<file path="src/rtl/uart_pkg.sv">
// Shared types and helpers for the multi-byte UART frame transmitter.
package uart_pkg;

    typedef enum logic [2:0] {
        StIdle,
        StStart,
        StData,
        StParity,
        StStop,
        StGap
    } state_t;

    localparam int unsigned PAR_NONE = 0;
    localparam int unsigned PAR_ODD  = 1;
    localparam int unsigned PAR_EVEN = 2;

    // Clock cycles per bit, truncated.
    function automatic int unsigned cpb(input int unsigned freq, input int unsigned baud);
        return freq / baud;
    endfunction

endpackage

</file>
<file path="src/rtl/uart_baud_tick.sv">
// Bit-time counter: one-cycle tick at the end of every CPB-cycle bit period.
module uart_baud_tick #(
    parameter int unsigned CPB = 10
) (
    input  logic clk_in,
    input  logic rst_n_in,
    input  logic clear_in,
    output logic tick_out
);

    localparam int unsigned CW = (CPB > 1) ? $clog2(CPB) : 1;
    localparam logic [CW-1:0] LAST = CW'(CPB - 1);

    logic [CW-1:0] cnt_q;

    // The tick must not depend on clear_in: the caller derives clear_in from the tick.
    assign tick_out = (cnt_q == LAST);

    always_ff @(posedge clk_in or negedge rst_n_in) begin
        if (!rst_n_in) begin
            cnt_q <= '0;
        end else if (clear_in || tick_out) begin
            cnt_q <= '0;
        end else begin
            cnt_q <= cnt_q + 1'b1;
        end
    end

endmodule

</file>
<file path="src/rtl/uart_frame_tx.sv">
// Multi-byte UART frame transmitter: accepts up to MAX_BYTES bytes per handshake and sends them
// as back-to-back characters with optional parity, 1/2 stop bits and inter-character gap.
module uart_frame_tx
    import uart_pkg::*;
#(
    parameter int unsigned MAX_BYTES        = 4,
    parameter int unsigned DATA_BITS        = 8,
    parameter int unsigned BAUD_RATE        = 9600,
    parameter int unsigned INPUT_CLOCK_FREQ = 100_000_000,
    parameter int unsigned PARITY           = 0,
    parameter int unsigned STOP_BITS        = 1,
    parameter int unsigned GAP_BITS         = 0,
    parameter int unsigned MSB_FIRST_BYTES  = 0
) (
    input  logic                             clk_in,
    input  logic                             rst_n_in,
    input  logic                             valid_in,
    input  logic [8*MAX_BYTES-1:0]           data_in,
    input  logic [$clog2(MAX_BYTES+1)-1:0]   len_in,
    output logic                             ready_out,
    output logic                             busy_out,
    output logic                             done_out,
    output logic                             tx_wire_out
);

    localparam int unsigned CPB     = cpb(INPUT_CLOCK_FREQ, BAUD_RATE);
    localparam int unsigned LW      = $clog2(MAX_BYTES + 1);
    localparam int unsigned IW      = (MAX_BYTES > 1) ? $clog2(MAX_BYTES) : 1;
    localparam int unsigned CNT_MAX = (GAP_BITS > DATA_BITS) ? GAP_BITS : DATA_BITS;
    localparam int unsigned CW      = $clog2(CNT_MAX + 1);

    localparam logic [CW-1:0] DATA_LAST = CW'(DATA_BITS - 1);
    localparam logic [CW-1:0] STOP_LAST = CW'(STOP_BITS - 1);
    localparam logic [CW-1:0] GAP_LAST  = CW'((GAP_BITS > 0) ? GAP_BITS - 1 : 0);
    localparam logic [LW-1:0] LEN_MAX   = LW'(MAX_BYTES);

    if (CPB < 2) begin : g_bad_cpb
        $error("uart_frame_tx: INPUT_CLOCK_FREQ/BAUD_RATE must be at least 2");
    end
    if (DATA_BITS < 5 || DATA_BITS > 8) begin : g_bad_data_bits
        $error("uart_frame_tx: DATA_BITS must be 5..8");
    end
    if (STOP_BITS < 1 || STOP_BITS > 2) begin : g_bad_stop_bits
        $error("uart_frame_tx: STOP_BITS must be 1 or 2");
    end
    if (PARITY > PAR_EVEN) begin : g_bad_parity
        $error("uart_frame_tx: PARITY must be 0, 1 or 2");
    end
    if (MAX_BYTES < 1) begin : g_bad_max_bytes
        $error("uart_frame_tx: MAX_BYTES must be at least 1");
    end

    function automatic logic parity_of(input logic [DATA_BITS-1:0] b);
        return (PARITY == PAR_ODD) ? ~^b : ^b;
    endfunction

    state_t                 state_q;
    logic [8*MAX_BYTES-1:0] frame_q;
    logic [LW-1:0]          rem_q;
    logic [IW-1:0]          idx_q;
    logic [CW-1:0]          bit_cnt_q;
    logic [DATA_BITS-1:0]   shift_q;
    logic                   par_q;
    logic                   tx_q;
    logic                   busy_q;
    logic                   done_q;

    logic                   tick;
    logic                   bit_end;
    logic                   state_end;
    logic                   baud_clear;
    logic [LW-1:0]          len_clamped;
    logic [IW-1:0]          first_idx;
    logic [IW-1:0]          next_idx;
    logic [DATA_BITS-1:0]   first_byte;
    logic [DATA_BITS-1:0]   next_byte;

    assign len_clamped = (len_in > LEN_MAX) ? LEN_MAX : len_in;
    assign first_idx   = (MSB_FIRST_BYTES != 0) ? IW'(len_clamped - 1'b1) : '0;
    assign next_idx    = (MSB_FIRST_BYTES != 0) ? idx_q - 1'b1 : idx_q + 1'b1;
    // The first byte comes straight from data_in since frame_q loads on the same edge.
    assign first_byte  = data_in[8*first_idx +: DATA_BITS];
    assign next_byte   = frame_q[8*next_idx +: DATA_BITS];

    always_comb begin
        bit_end = 1'b0;
        case (state_q)
            StStart, StParity: bit_end = 1'b1;
            StData:            bit_end = (bit_cnt_q == DATA_LAST);
            StStop:            bit_end = (bit_cnt_q == STOP_LAST);
            StGap:             bit_end = (bit_cnt_q == GAP_LAST);
            default:           bit_end = 1'b0;
        endcase
    end

    assign state_end  = tick & bit_end;
    // Holding the counter clear in idle restarts bit timing exactly at the accept edge.
    assign baud_clear = (state_q == StIdle) | state_end;

    uart_baud_tick #(
        .CPB (CPB)
    ) u_baud_tick (
        .clk_in   (clk_in),
        .rst_n_in (rst_n_in),
        .clear_in (baud_clear),
        .tick_out (tick)
    );

    always_ff @(posedge clk_in or negedge rst_n_in) begin
        if (!rst_n_in) begin
            state_q   <= StIdle;
            frame_q   <= '0;
            rem_q     <= '0;
            idx_q     <= '0;
            bit_cnt_q <= '0;
            shift_q   <= '0;
            par_q     <= 1'b0;
            tx_q      <= 1'b1;
            busy_q    <= 1'b0;
            done_q    <= 1'b0;
        end else begin
            done_q <= 1'b0;
            case (state_q)
                StIdle: begin
                    if (valid_in) begin
                        frame_q <= data_in;
                        if (len_clamped == '0) begin
                            done_q <= 1'b1;
                        end else begin
                            rem_q   <= len_clamped;
                            idx_q   <= first_idx;
                            shift_q <= first_byte;
                            par_q   <= parity_of(first_byte);
                            tx_q    <= 1'b0;
                            busy_q  <= 1'b1;
                            state_q <= StStart;
                        end
                    end
                end
                StStart: begin
                    if (tick) begin
                        tx_q      <= shift_q[0];
                        shift_q   <= shift_q >> 1;
                        bit_cnt_q <= '0;
                        state_q   <= StData;
                    end
                end
                StData: begin
                    if (tick) begin
                        if (bit_cnt_q == DATA_LAST) begin
                            bit_cnt_q <= '0;
                            if (PARITY != PAR_NONE) begin
                                tx_q    <= par_q;
                                state_q <= StParity;
                            end else begin
                                tx_q    <= 1'b1;
                                state_q <= StStop;
                            end
                        end else begin
                            tx_q      <= shift_q[0];
                            shift_q   <= shift_q >> 1;
                            bit_cnt_q <= bit_cnt_q + 1'b1;
                        end
                    end
                end
                StParity: begin
                    if (tick) begin
                        tx_q      <= 1'b1;
                        bit_cnt_q <= '0;
                        state_q   <= StStop;
                    end
                end
                StStop: begin
                    if (tick) begin
                        if (bit_cnt_q != STOP_LAST) begin
                            bit_cnt_q <= bit_cnt_q + 1'b1;
                        end else if (rem_q == LW'(1)) begin
                            tx_q    <= 1'b1;
                            busy_q  <= 1'b0;
                            done_q  <= 1'b1;
                            state_q <= StIdle;
                        end else begin
                            rem_q     <= rem_q - 1'b1;
                            idx_q     <= next_idx;
                            shift_q   <= next_byte;
                            par_q     <= parity_of(next_byte);
                            bit_cnt_q <= '0;
                            if (GAP_BITS > 0) begin
                                state_q <= StGap;
                            end else begin
                                tx_q    <= 1'b0;
                                state_q <= StStart;
                            end
                        end
                    end
                end
                StGap: begin
                    if (tick) begin
                        if (bit_cnt_q == GAP_LAST) begin
                            tx_q    <= 1'b0;
                            state_q <= StStart;
                        end else begin
                            bit_cnt_q <= bit_cnt_q + 1'b1;
                        end
                    end
                end
                default: state_q <= StIdle;
            endcase
        end
    end

    assign ready_out   = (state_q == StIdle);
    assign busy_out    = busy_q;
    assign done_out    = done_q;
    assign tx_wire_out = tx_q;

endmodule

</file>
<file path="config.mk">
export PLATFORM = ihp-sg13g2
export DESIGN_NAME = uart_frame_tx
export DESIGN_NICKNAME = d
export VERILOG_FILES = /design/src/rtl/uart_pkg.sv /design/src/rtl/uart_baud_tick.sv /design/src/rtl/uart_frame_tx.sv
export SDC_FILE = /design/constraint.sdc
export NUM_CORES = 1
export LEC_CHECK = 0
export BUFFER_PORTS_ARGS = -buffer_cell sg13g2_buf_4
export CORE_MARGIN = 24
export CORE_UTILIZATION = 63
export DETAILED_ROUTE_END_ITERATION = 10
export GPL_ROUTABILITY_DRIVEN = 0
export GPL_TIMING_DRIVEN = 0
export MAX_ROUTING_LAYER = Metal4
export PLACE_DENSITY_LB_ADDON = 0.05
export RECOVER_POWER = 25
export SLEW_MARGIN = 30
export SYNTH_ARGS = -nofsm -noshare
export SYNTH_HDL_FRONTEND = slang
export SYNTH_SLANG_ARGS = --single-unit
</file>
<file path="constraint.sdc">
create_clock -name clk_in -period 2.09 [get_ports clk_in]
set_clock_uncertainty 0.1 [all_clocks]
set_input_delay 0.418 -clock clk_in [delete_from_list [all_inputs] [get_ports clk_in]]
set_output_delay 0.418 -clock clk_in [all_outputs]
set_load 0.05 [all_outputs]
</file>
Word level (Yosys, flattened, before mapping)
Cells that the tools add are included.
- add/sub/neg operators: 4
- multiply operators: 0
- div/mod/pow operators: 0
- $lt $le $gt $ge: 1
- eq/ne operators: 24
- shift operators: 1
- mux-type cells: 68
- bitwise logic cells: 2
- reduce and logical (&&, ||, !) cells: 18
- operators by type and width (operator ; count):
    $mux 8 ; 8
    $mux 3 ; 16
    $mux 4 ; 8
    $pmux 8 s4 ; 1
    $shiftx 32x6->8 ; 1
    $ne 2x2->1 const B ; 14
    $mux 1 ; 21
    $reduce_and 10->1 ; 2
    $pmux 3 s6 ; 1
    $pmux 4 s4 ; 1
    $add 14x1->14 const B ; 1
    $eq 14x14->1 const B ; 1
    $mux 14 ; 1
    $reduce_and 6->1 ; 2
    $reduce_bool 4->1 ; 3
    $mux 2 ; 5
    $reduce_and 9->1 ; 1
    $reduce_and 7->1 ; 1
    $eq 3x1->1 const B ; 2
    $eq 3x2->1 const B ; 2
    $eq 3x3->1 const B ; 2
    $logic_not 3->1 ; 2
    $pmux 1 s6 ; 1
    $pmux 3 s2 ; 1
    18 further kinds ; 20
- flip-flop bits (word level): 69
- latch bits: 0
- memory bits (writable): 0
- bits in read-only memories: 0
- input port bits: 38
- output and inout port bits: 4
- logic and storage cells: 128
- memories: 0

Logic depth before layout (Yosys ltp)
Gate-level depths: netlist of run 1.
- depth after elaboration: 7
- mapped depth: 7
- mapped depth without buffers: 5

Cells and area by module
From an unflattened synthesis of run 1, not the netlist that was laid out.
- cells, all modules: 362
- area, all modules: 6723.9 sq um
- by module, submodules not included (module ; times used ; cells an instance ; area each (sq um) ; seq. area each (sq um)):
    uart_frame_tx ; 1 ; 288 ; 5452.0 ; 2694.4
    uart_baud_tick ; 1 ; 74 ; 1271.9 ; 685.8

Worst setup path after synthesis of run 1
OpenSTA, ideal clock, no wires.
- path kind: reg-to-reg
- from: register state_q[0]
- to: register frame_q[0]
- library setup time: 0.118 ns
- arrival: 1.183 ns
- data required time: 1.872 ns
- path slack: 0.689 ns
- stages on the path, launching flop included: 7
- buffers on the path: 2
- period minus slack after synthesis: 1.401 ns
- cell sequence: dfrbpq_1 -> or2_1 -> buf_1 -> nor2_2 -> nand2_1 -> buf_2 -> mux2_1
- word-level cells in the longest chain between the ends: 2
- RTL lines (what ; RTL line ; source):
    start: declaration ; uart_frame_tx.sv:57 ; state_t state_q;
    start signal: assignment ; uart_frame_tx.sv:111 ; state_q <= StIdle;
    start signal: assignment ; uart_frame_tx.sv:136 ; state_q <= StStart;
    start signal: assignment ; uart_frame_tx.sv:145 ; state_q <= StData;
    $logic_not 3->1 ; n/a ;
    named net ready_out ; uart_frame_tx.sv:20 ; output logic ready_out,
    $reduce_and 2->1 (no line) ; n/a ;
    end signal: assignment ; uart_frame_tx.sv:126 ; frame_q <= data_in;
    end: declaration ; uart_frame_tx.sv:58 ; logic [8*MAX_BYTES-1:0] frame_q;
The timed path passes the listed nets, and every way through them passes these cells.
A chain may end at the register's enable or synchronous reset.

Worst setup path in the final report of run 1
- from: register state_q[0]
- to: output ready_out
- word-level cells in the longest chain between the ends: 1
- RTL lines (what ; RTL line ; source):
    $logic_not 3->1 ; uart_frame_tx.sv:212 ; assign ready_out = (state_q == StIdle);
    end: declaration ; uart_frame_tx.sv:20 ;
Every way passes these cells.

==> flow_summary.toml, run 1 <==
[status]
status = "complete, but fails checks"
violations = "fanout limit"

[clock_network]
cts.clk_slew.worst_paths_ns = 0.03
postCtsHoldBufs = 0
cts.sinks = 69
numCtsBuffers = 17
cts-resized-gates = 0
h-tree-depth = 4
cts-root-buf = "buf_4"
clk_latency_ns = 0.33
post-cts-setup-buffers = 0
cts_tree = "built"
cts_buffer_depth = 2

[worst_setup_path]
crit_chain = "or2_1 > buf_1 > nor2_1 > buf_4"
r2r-start = "state_q[0]"
worst-path-max-fanout = 7
worstReg2RegEnd = "frame_q[24]"
cp.depth = 4
critical_path_class = "reg2out"
path_delay_family = "simple AND/OR/NAND/NOR gates"
cp-start-kind = "flop"
critPathCapture = "ready_out"
crit_arrival_ns = 1.26
crit_buf_inv = 2
cp_data_required_time_ns = 1.57
cp-startpoint = "state_q[0]"
cp-end-kind = "output port"
r2r_cells = 7
reg2reg_slack_ns = 0.33
cpPeakStageDelay_ns = 0.25
crit_path_top_delay_cell = "nor2_1"

[placed_design]
place_ws_ns = 0.460
placedCellCount = 397
dp_hpwl_microns = 9590
port_buffers = 41

[power_and_ir_drop]
leakage_nw = 194
p_int_w = 0.00241
pwr-share-seq = 0.633
swShare = 0.141
p_switching_w = 0.000395
peakVddDrop_uv = 3720
clockPowerShare = 0.341
comb_power_share = 0.026
powerDensity_nw_per_um2 = 364

[floorplan]
start_util = 0.651
pin_count = 42
die_w_microns = 149
die_area_sq_um = 22300
taps = 0
dieHeight_microns = 149
core_sq_um = 9950
rows = 26

[logic_synthesis]
synth_most_common_cell = "dfrbpq_1"
yosys.area.top_type = "dfrbpq_1"
postSynthCellCount = 331
synth.top_cells.by_count = "dfrbpq_1, mux2_1, nor2_1"
synth_flop_cell = "dfrbpq_1"
syn_area_sq_um = 6480
ys_types = 32
ys_ff_latch = 69
synth_seq_area_share = 0.521
syn-mean-instance-area_sq_um = 19.6
synthTopCellsByArea = "dfrbpq_1, mux2_1, mux4_1"
synth_top_area_frac = 0.521
yosys_warnings = 1
syn_nets = 369

[finish]
instances_no_fill = 425
fill_cells = 400
multi_input_area_sq_um = 2910
area_growth_pct = 18.8
antenna_cells = 0
seqCellArea_sq_um = 3380
final_util = 0.774
drive_gt1_frac = 0.151
fin_nets = 454

[route]
drc = 0
antenna_left = 0
vias = 2798
via_per_inst = 6.58
routedWlPerCell_microns = 28.5
detail_route.first_pass.iterations = 4
first_iter_violations = 217
wl_microns = 12100

[global_routing]
grt_pass1_wl_microns = 19100
grt_pass1_vias = 2907
grtUsagemetal3 = 0.126
grtUsagemetal4 = 0
metal2_usage = 0.192
grt.busiest_layer = "Metal2"
grt_remaining_overflow = 0
grt_max_degree = 17
grt_usage = 0.108
antenna_found_initial = 0

[hold_path]
hold_class = "in2reg"
min_path_cells = 2

[job]
max_cap_viol_count = 0

[timing]
min_period_over_period = 0.851
worst_slack_ns = 0.311
hold_viol_final = 0
setup_viol = 0
rsz0062_at_grt = "no"
holdWs_ns = 0.180
period_needed_ns = 1.78
slew_headroom = 0.835
worstMarginPinSlew_ns = 0.413
fanout_violations = 1
slew_violations = 0
fin_tns_setup_ns = 0
max_clock_freq_mhz = 562
[registers in the layout, indices dropped and copies added (netlist names)]
signal and count:
bit_cnt_q 4, busy_out 1, done_out 1, frame_q 32, idx_q 2, rem_q 3
shift_q 8, state_q 3, tx_wire_out 1, u_baud_tick.cnt_q 14
[layout by cell type (no fill, tap or decap), types with 2 or more instances in the layout]
master	instances
nand3_1	8
nand2b_1	17
a21oi_1	14
or4_1	3
nand4_1	4
and3_1	2
inv_1	18
nand2_1	17
xnor2_1	6
buf_1	36
nand3b_1	2
buf_4	43
buf_8	17
or2_1	3
a21o_1	4
and2_1	7
dfrbpq_1	69
mux2_1	44
nor3_1	2
mux4_1	8
o21ai_1	17
and4_1	3
nor2b_1	6
buf_2	3
nor4_1	7
xor2_1	8
or3_1	4
nor2_1	37
a22oi_1	14
[worst min-delay path by stage]
stage / start / to / slack (ns)
global route: data_in[25] / frame_q[25] / 0.15
finish: data_in[27] / frame_q[27] / 0.18
CTS: data_in[22] / frame_q[22] / 0.17
detailed placement: busy_out / busy_out / 0.20
global placement: busy_out / busy_out / 0.20
floorplan: rem_q[2] / rem_q[2] / 0.18
[area by class of cell]
type,count,area share
inverters,7,0.00495
clock buffers,17,0.0509
repair buffers,66,0.0999
plain buffers,16,0.0198
clock inverters,11,0.00777
flip-flops and latches,69,0.439
multi-input cells,239,0.378
[cells by family after synthesis]
family                 synth area share
flip-flops                        0.521
AND/OR/NAND/NOR                   0.169
AO/OA/AOI/OAI                    0.0791
multiplexers                      0.170
buffers and inverters            0.0294
XOR/XNOR                         0.0313
[worst reg2reg max path, stage delays in order, from the launching register on]
cell and delay (ns):
dfrbpq_1 0.24, or2_1 0.13, buf_1 0.09, nor2_1 0.25, nand2_1 0.27, buf_2 0.16
buf_1 0.21, mux2_1 0.19
[stage by stage]
stage | total power [W] | area [sq um]
finish | 0.00280 | 7700
global route | 0.00288 | 7700
CTS | 0.00282 | 7710
detailed placement | 0.00187 | 7260
global placement | 0.00186 | 7080
floorplan | 0.00180 | 6480
[per-layer routing]
layer,wire length (microns),share of wire
Metal3,5670,0.47
Metal2,5950,0.49
Metal5,0,0
Metal4,519,0.043
[power by group through the flow]
stage | logic, W | clock network [W] | registers, W
after floorplan | 0.00000828 | 0 | 0.00179
after global placement | 0.0000653 | 0 | 0.00179
after detailed placement | 0.0000737 | 0 | 0.00179
after CTS | 0.0000739 | 0.000971 | 0.00177
after global routing | 0.0000791 | 0.00103 | 0.00177
final | 0.0000729 | 0.000954 | 0.00177
Note: power is estimated with default switching activity, not from simulation.
==> run 2, diff against run 1 <==
- CORE_UTILIZATION: 63 -> 60
==> run 2 against run 1 <==
The flow still finishes with violations (fanout limit). Routed wire length fell by 1.3%. Die area rose by 3.4%. Worst setup slack improved by 0.13 ns. Non-clock buffer count fell by 1. Global-route usage fell by 0.79 points. Sequential share of layout area barely moved. Via count fell by 2.3%. Critical path depth rose by 3. Count of clock-buffer cells in the layout did not move. Power rose by 0.71%. Flip-flop and latch count did not move. Largest cell class unchanged. Largest power group unchanged.
==> flow_summary.toml, run 2 (synthesized netlist as in run 1, its figures left out) <==
[worst_setup_path]
cp_data_required_time_ns = 2.20
crit_path_frequent_cell = "nor4_1"
cp-end-kind = "flop"
cp-start-kind = "flop"
crit_chain = "nand2b_1 > nor4_1 > nand2_1 > buf_4 > buf_1 > nor4_1 > or2_1"
crit_buf_inv = 2
worst-path-max-fanout = 8
cpPeakStageDelay_ns = 0.33
path_delay_family = "simple AND/OR/NAND/NOR gates"
critical_path_class = "reg2reg"
crit_path_top_delay_cell = "nor4_1"
crit_arrival_ns = 1.76

[route]
first_iter_violations = 198
antenna_left = 0
detail_route.first_pass.iterations = 4
drc = 0
via_per_inst = 6.45
vias = 2734
routedWlPerCell_microns = 28.3
wl_microns = 12000

[finish]
final_common_cell = "dfrbpq_1"
area_growth_pct = 18.7
fill_cells = 430
largest_reg_flops = 32
drive_gt1_frac = 0.153
layout_common_cells = "dfrbpq_1, mux2_1, buf_4"
antenna_cells = 0
largest_register = "frame_q"
instances_no_fill = 424
fin_nets = 453
top_regs = "frame_q (32), u_baud_tick.cnt_q (14), shift_q (8)"

[clock_network]
cts_tree = "built"
cts-resized-gates = 0
h-tree-depth = 4
cts.clk_slew.worst_paths_ns = 0.03
numCtsBuffers = 17
clk_latency_ns = 0.33
cts_buffer_depth = 2
cts-root-buf = "buf_4"
cts.sinks = 69
post-cts-setup-buffers = 0
postCtsHoldBufs = 0

[timing]
period_needed_ns = 1.65
min_period_over_period = 0.788
rsz0062_at_grt = "no"
worst_slack_ns = 0.442
slew_headroom = 0.832
fin_tns_setup_ns = 0
slew_violations = 0
hold_viol_final = 0
setup_viol = 0
holdWs_ns = 0.175
worstMarginPinSlew_ns = 0.421
fanout_violations = 1
max_clock_freq_mhz = 607

[placed_design]
place_ws_ns = 0.454
port_buffers = 41
placedCellCount = 396
dp_hpwl_microns = 9280

[power_and_ir_drop]
leakage_nw = 208
p_switching_w = 0.000415
powerDensity_nw_per_um2 = 366
pwr-share-seq = 0.629
comb_power_share = 0.026
swShare = 0.147
p_int_w = 0.00241
peakVddDrop_uv = 3040
clockPowerShare = 0.346

[global_routing]
grt_pass1_vias = 2811
grt_max_degree = 17
antenna_found_initial = 0
grt_remaining_overflow = 0
grt_usage = 0.0999
grt_pass1_wl_microns = 18700

[status]
status = "complete, but fails checks"
violations = "fanout limit"

[floorplan]
die_area_sq_um = 23100
start_util = 0.636
dieHeight_microns = 152
rows = 26
pin_count = 42
taps = 0
core_sq_um = 10200
die_w_microns = 152

[job]
max_cap_viol_count = 0

[hold_path]
hold_class = "in2reg"
[run 2: changes by cell type in the layout (fill, tap and decap cells not counted), sizes merged]
cell / change
buf: -1
[run 2: cell type report]
| cell class | instances | area (sq um) | area share |
|---|---|---|---|
| Clock buffer | 17 | 392 | 0.0509 |
| Inverter | 7 | 38.1 | 0.00495 |
| Timing Repair Buffer | 65 | 762 | 0.0990 |
| Sequential cell | 69 | 3380 | 0.439 |
| Clock inverter | 11 | 59.9 | 0.00778 |
| Buffer | 16 | 152 | 0.0198 |
| Multi-Input combinational cell | 239 | 2910 | 0.379 |
[run 2: metrics by stage]
step	power, W	util	area (sq um)
detailed placement	0.00187	0.712	7250
finish	0.00282	0.756	7700
CTS	0.00283	0.756	7710
global route	0.00289	0.756	7700
floorplan	0.00180	-	6480
global placement	0.00186	0.695	7080
[run 2: worst paths after layout]
| path | from | to | slack [ns] | depth (start not counted) |
|---|---|---|---|---|
| setup / recovery | u_baud_tick.cnt_q[4] | done_out | 0.44 | 7 |
| hold / removal | data_in[9] | frame_q[9] | 0.17 | 2 |
| setup reg to reg | u_baud_tick.cnt_q[4] | done_out | 0.44 | 7 |
| hold reg to reg | busy_out | busy_out | 0.21 | 2 |
| max in group asynchronous | rst_n_in | frame_q[14] | 0.92 | 4 |
| min in group asynchronous | rst_n_in | frame_q[27] | 0.37 | 2 |
[run 2: power by group through the flow]
stage                     registers (W)   logic (W)  clock network (W)
after global placement          0.00179   0.0000664                  0
after detailed placement        0.00179   0.0000731                  0
after floorplan                 0.00179  0.00000828                  0
after global routing            0.00177   0.0000782            0.00104
final                           0.00177   0.0000721           0.000975
after CTS                       0.00177   0.0000732           0.000984
[run 2: metal layers]
metal | part of all wire | GRT usage | wire length [microns] | up-vias
Metal1 | - | - | - | 1427
Metal2 | 0.50 | 0.180 | 5960 | 1231
Metal3 | 0.45 | 0.114 | 5450 | 76
Metal4 | 0.048 | 0.000967 | 578 | 0
Metal5 | 0 | - | 0 | -
==> run 3, diff against run 2 <==
- CORE_UTILIZATION: 60 -> 58
- clock period: 2.09 -> 1.6 ns (I/O delays scaled with it)
==> run 3 against run 2 <==
The flow still finishes with violations (fanout limit). Power is 31% higher. Die area up 2.4%. Non-clock buffer count increased by 5. Global-route usage rose by 0.36 points. Clock power increased by 31%. Sequential share of layout area decreased by 0.62 points. Count of clock-buffer cells in the layout did not move. Critical path depth shrank 3. Via count up 0.18%. Largest cell class unchanged. Largest power group unchanged.
==> flow_summary.toml, run 3 (synthesized netlist as in run 1, its figures left out) <==
[finish]
instances_no_fill = 429
drive_gt1_frac = 0.186
layout_common_cells = "dfrbpq_1, mux2_1, buf_4"
top_regs = "frame_q (32), u_baud_tick.cnt_q (14), shift_q (8)"
final_common_cell = "dfrbpq_1"
fin_nets = 458
area_growth_pct = 20.5
design_area_sq_um = 7810
largest_reg_flops = 32
antenna_cells = 0
largest_register = "frame_q"

[global_routing]
antenna_found_initial = 0
grt_max_degree = 17
grt_pass1_wl_microns = 19700
grt_pass1_vias = 2948
grt_usage = 0.103
grt_remaining_overflow = 0

[power_and_ir_drop]
p_switching_w = 0.000545
clockPowerShare = 0.346
comb_power_share = 0.026
swShare = 0.148
pwr-share-seq = 0.628
powerDensity_nw_per_um2 = 472
p_int_w = 0.00314
total_power_w = 0.00369
peakVddDrop_uv = 3830
leakage_nw = 240

[clock_network]
cts_tree = "built"
cts.clk_slew.worst_paths_ns = 0.03
cts.sinks = 69
clk_latency_ns = 0.34
cts_buffer_depth = 2
numCtsBuffers = 17
h-tree-depth = 4
cts-root-buf = "buf_4"

[floorplan]
die_area_sq_um = 23600
rows = 27
core_sq_um = 10800
dieHeight_microns = 154
pin_count = 42
start_util = 0.602
die_w_microns = 154
taps = 0

[worst_setup_path]
crit_path_top_delay_cell = "dfrbpq_1"
worst-path-max-fanout = 7
cp-start-kind = "flop"
crit_arrival_ns = 1.09
critical_path_class = "reg2out"
cp-end-kind = "output port"
crit_chain = "or2_1 > buf_1 > nor2_2 > buf_8"
cp_data_required_time_ns = 1.18
cpPeakStageDelay_ns = 0.24

[timing]
slew_violations = 0
worstMarginPinSlew_ns = 0.333
min_period_over_period = 0.943
hold_viol_final = 0
slew_headroom = 0.867
max_clock_freq_mhz = 663
fanout_violations = 1
rsz0062_at_grt = "no"
setup_viol = 0
period_needed_ns = 1.51

[placed_design]
port_buffers = 41
dp_hpwl_microns = 9600
placed_area_sq_um = 7260
placedCellCount = 397

[route]
drc = 0
antenna_left = 0
first_iter_violations = 166
vias = 2739
wl_microns = 12400
detail_route.first_pass.iterations = 4
via_per_inst = 6.38
routedWlPerCell_microns = 28.9

[status]
violations = "fanout limit"
status = "complete, but fails checks"

[hold_path]
hold_class = "in2reg"

[job]
max_cap_viol_count = 0
## run 3: through the flow
step           setup slack, ns  hold slack, ns  setup TNS, ns  utilization
2_1_floorplan            0.199           0.180              0            -
3_3_place_gp             0.121           0.195              0        0.657
3_5_place_dp           -0.0615           0.200          -1.18        0.674
4_1_cts                0.00475          0.0601              0        0.718
5_1_grt                0.00526          0.0469              0        0.725
6_report                0.0913          0.0745              0        0.725
## run 3: power by group through the flow
stage	Combinational, W	Clock, W	Sequential, W
2_1_floorplan	0.0000108	0	0.00234
3_3_place_gp	0.0000869	0	0.00234
3_5_place_dp	0.0000969	0	0.00234
4_1_cts	0.0000974	0.00129	0.00232
5_1_grt	0.000104	0.00137	0.00231
6_report	0.0000960	0.00128	0.00232
## run 3: final cells by class
cell class                 count  area, sq um
buffer                        16          152
clock buffer                  17          392
clock inverter                11         59.9
sequential                    69         3380
timing repair buffer          70          818
multi-input combinational    239         2970
fill                         471         2960
inverter                       7         38.1
## run 3: timing repair
item,4_1_cts,5_1_grt
resized for setup,3,12
pin swaps,0,2
setup buffers,0,4
hold buffers,0,0
endpoints found under the setup margin,26,36
## run 3: final timing paths
| check | to | start | depth (start not counted) | slack (ns) |
|---|---|---|---|---|
| max | ready_out | state_q[1] | 4 | 0.09 |
| min | frame_q[13] | data_in[13] | 2 | 0.07 |
| max reg2reg | frame_q[7] | state_q[1] | 7 | 0.10 |
| min reg2reg | busy_out | busy_out | 2 | 0.21 |
| max in group asynchronous | frame_q[2] | rst_n_in | 4 | 0.57 |
| min in group asynchronous | u_baud_tick.cnt_q[6] | rst_n_in | 2 | 0.24 |
## run 3: metal layers
metal | track usage | vias up | share of wire | routed length (microns)
Metal2 | 0.183 | 1255 | 0.52 | 6440
Metal4 | 0.000767 | 0 | 0.020 | 246
Metal1 | - | 1437 | - | -
Metal5 | - | - | 0 | 0
Metal3 | 0.121 | 47 | 0.46 | 5700
## run 3: critical path, delay by kind of cell (launching register included)
kind	cells	cell delay, ns
flops	1	0.24
simple gates	2	0.28
buf+inv	2	0.23
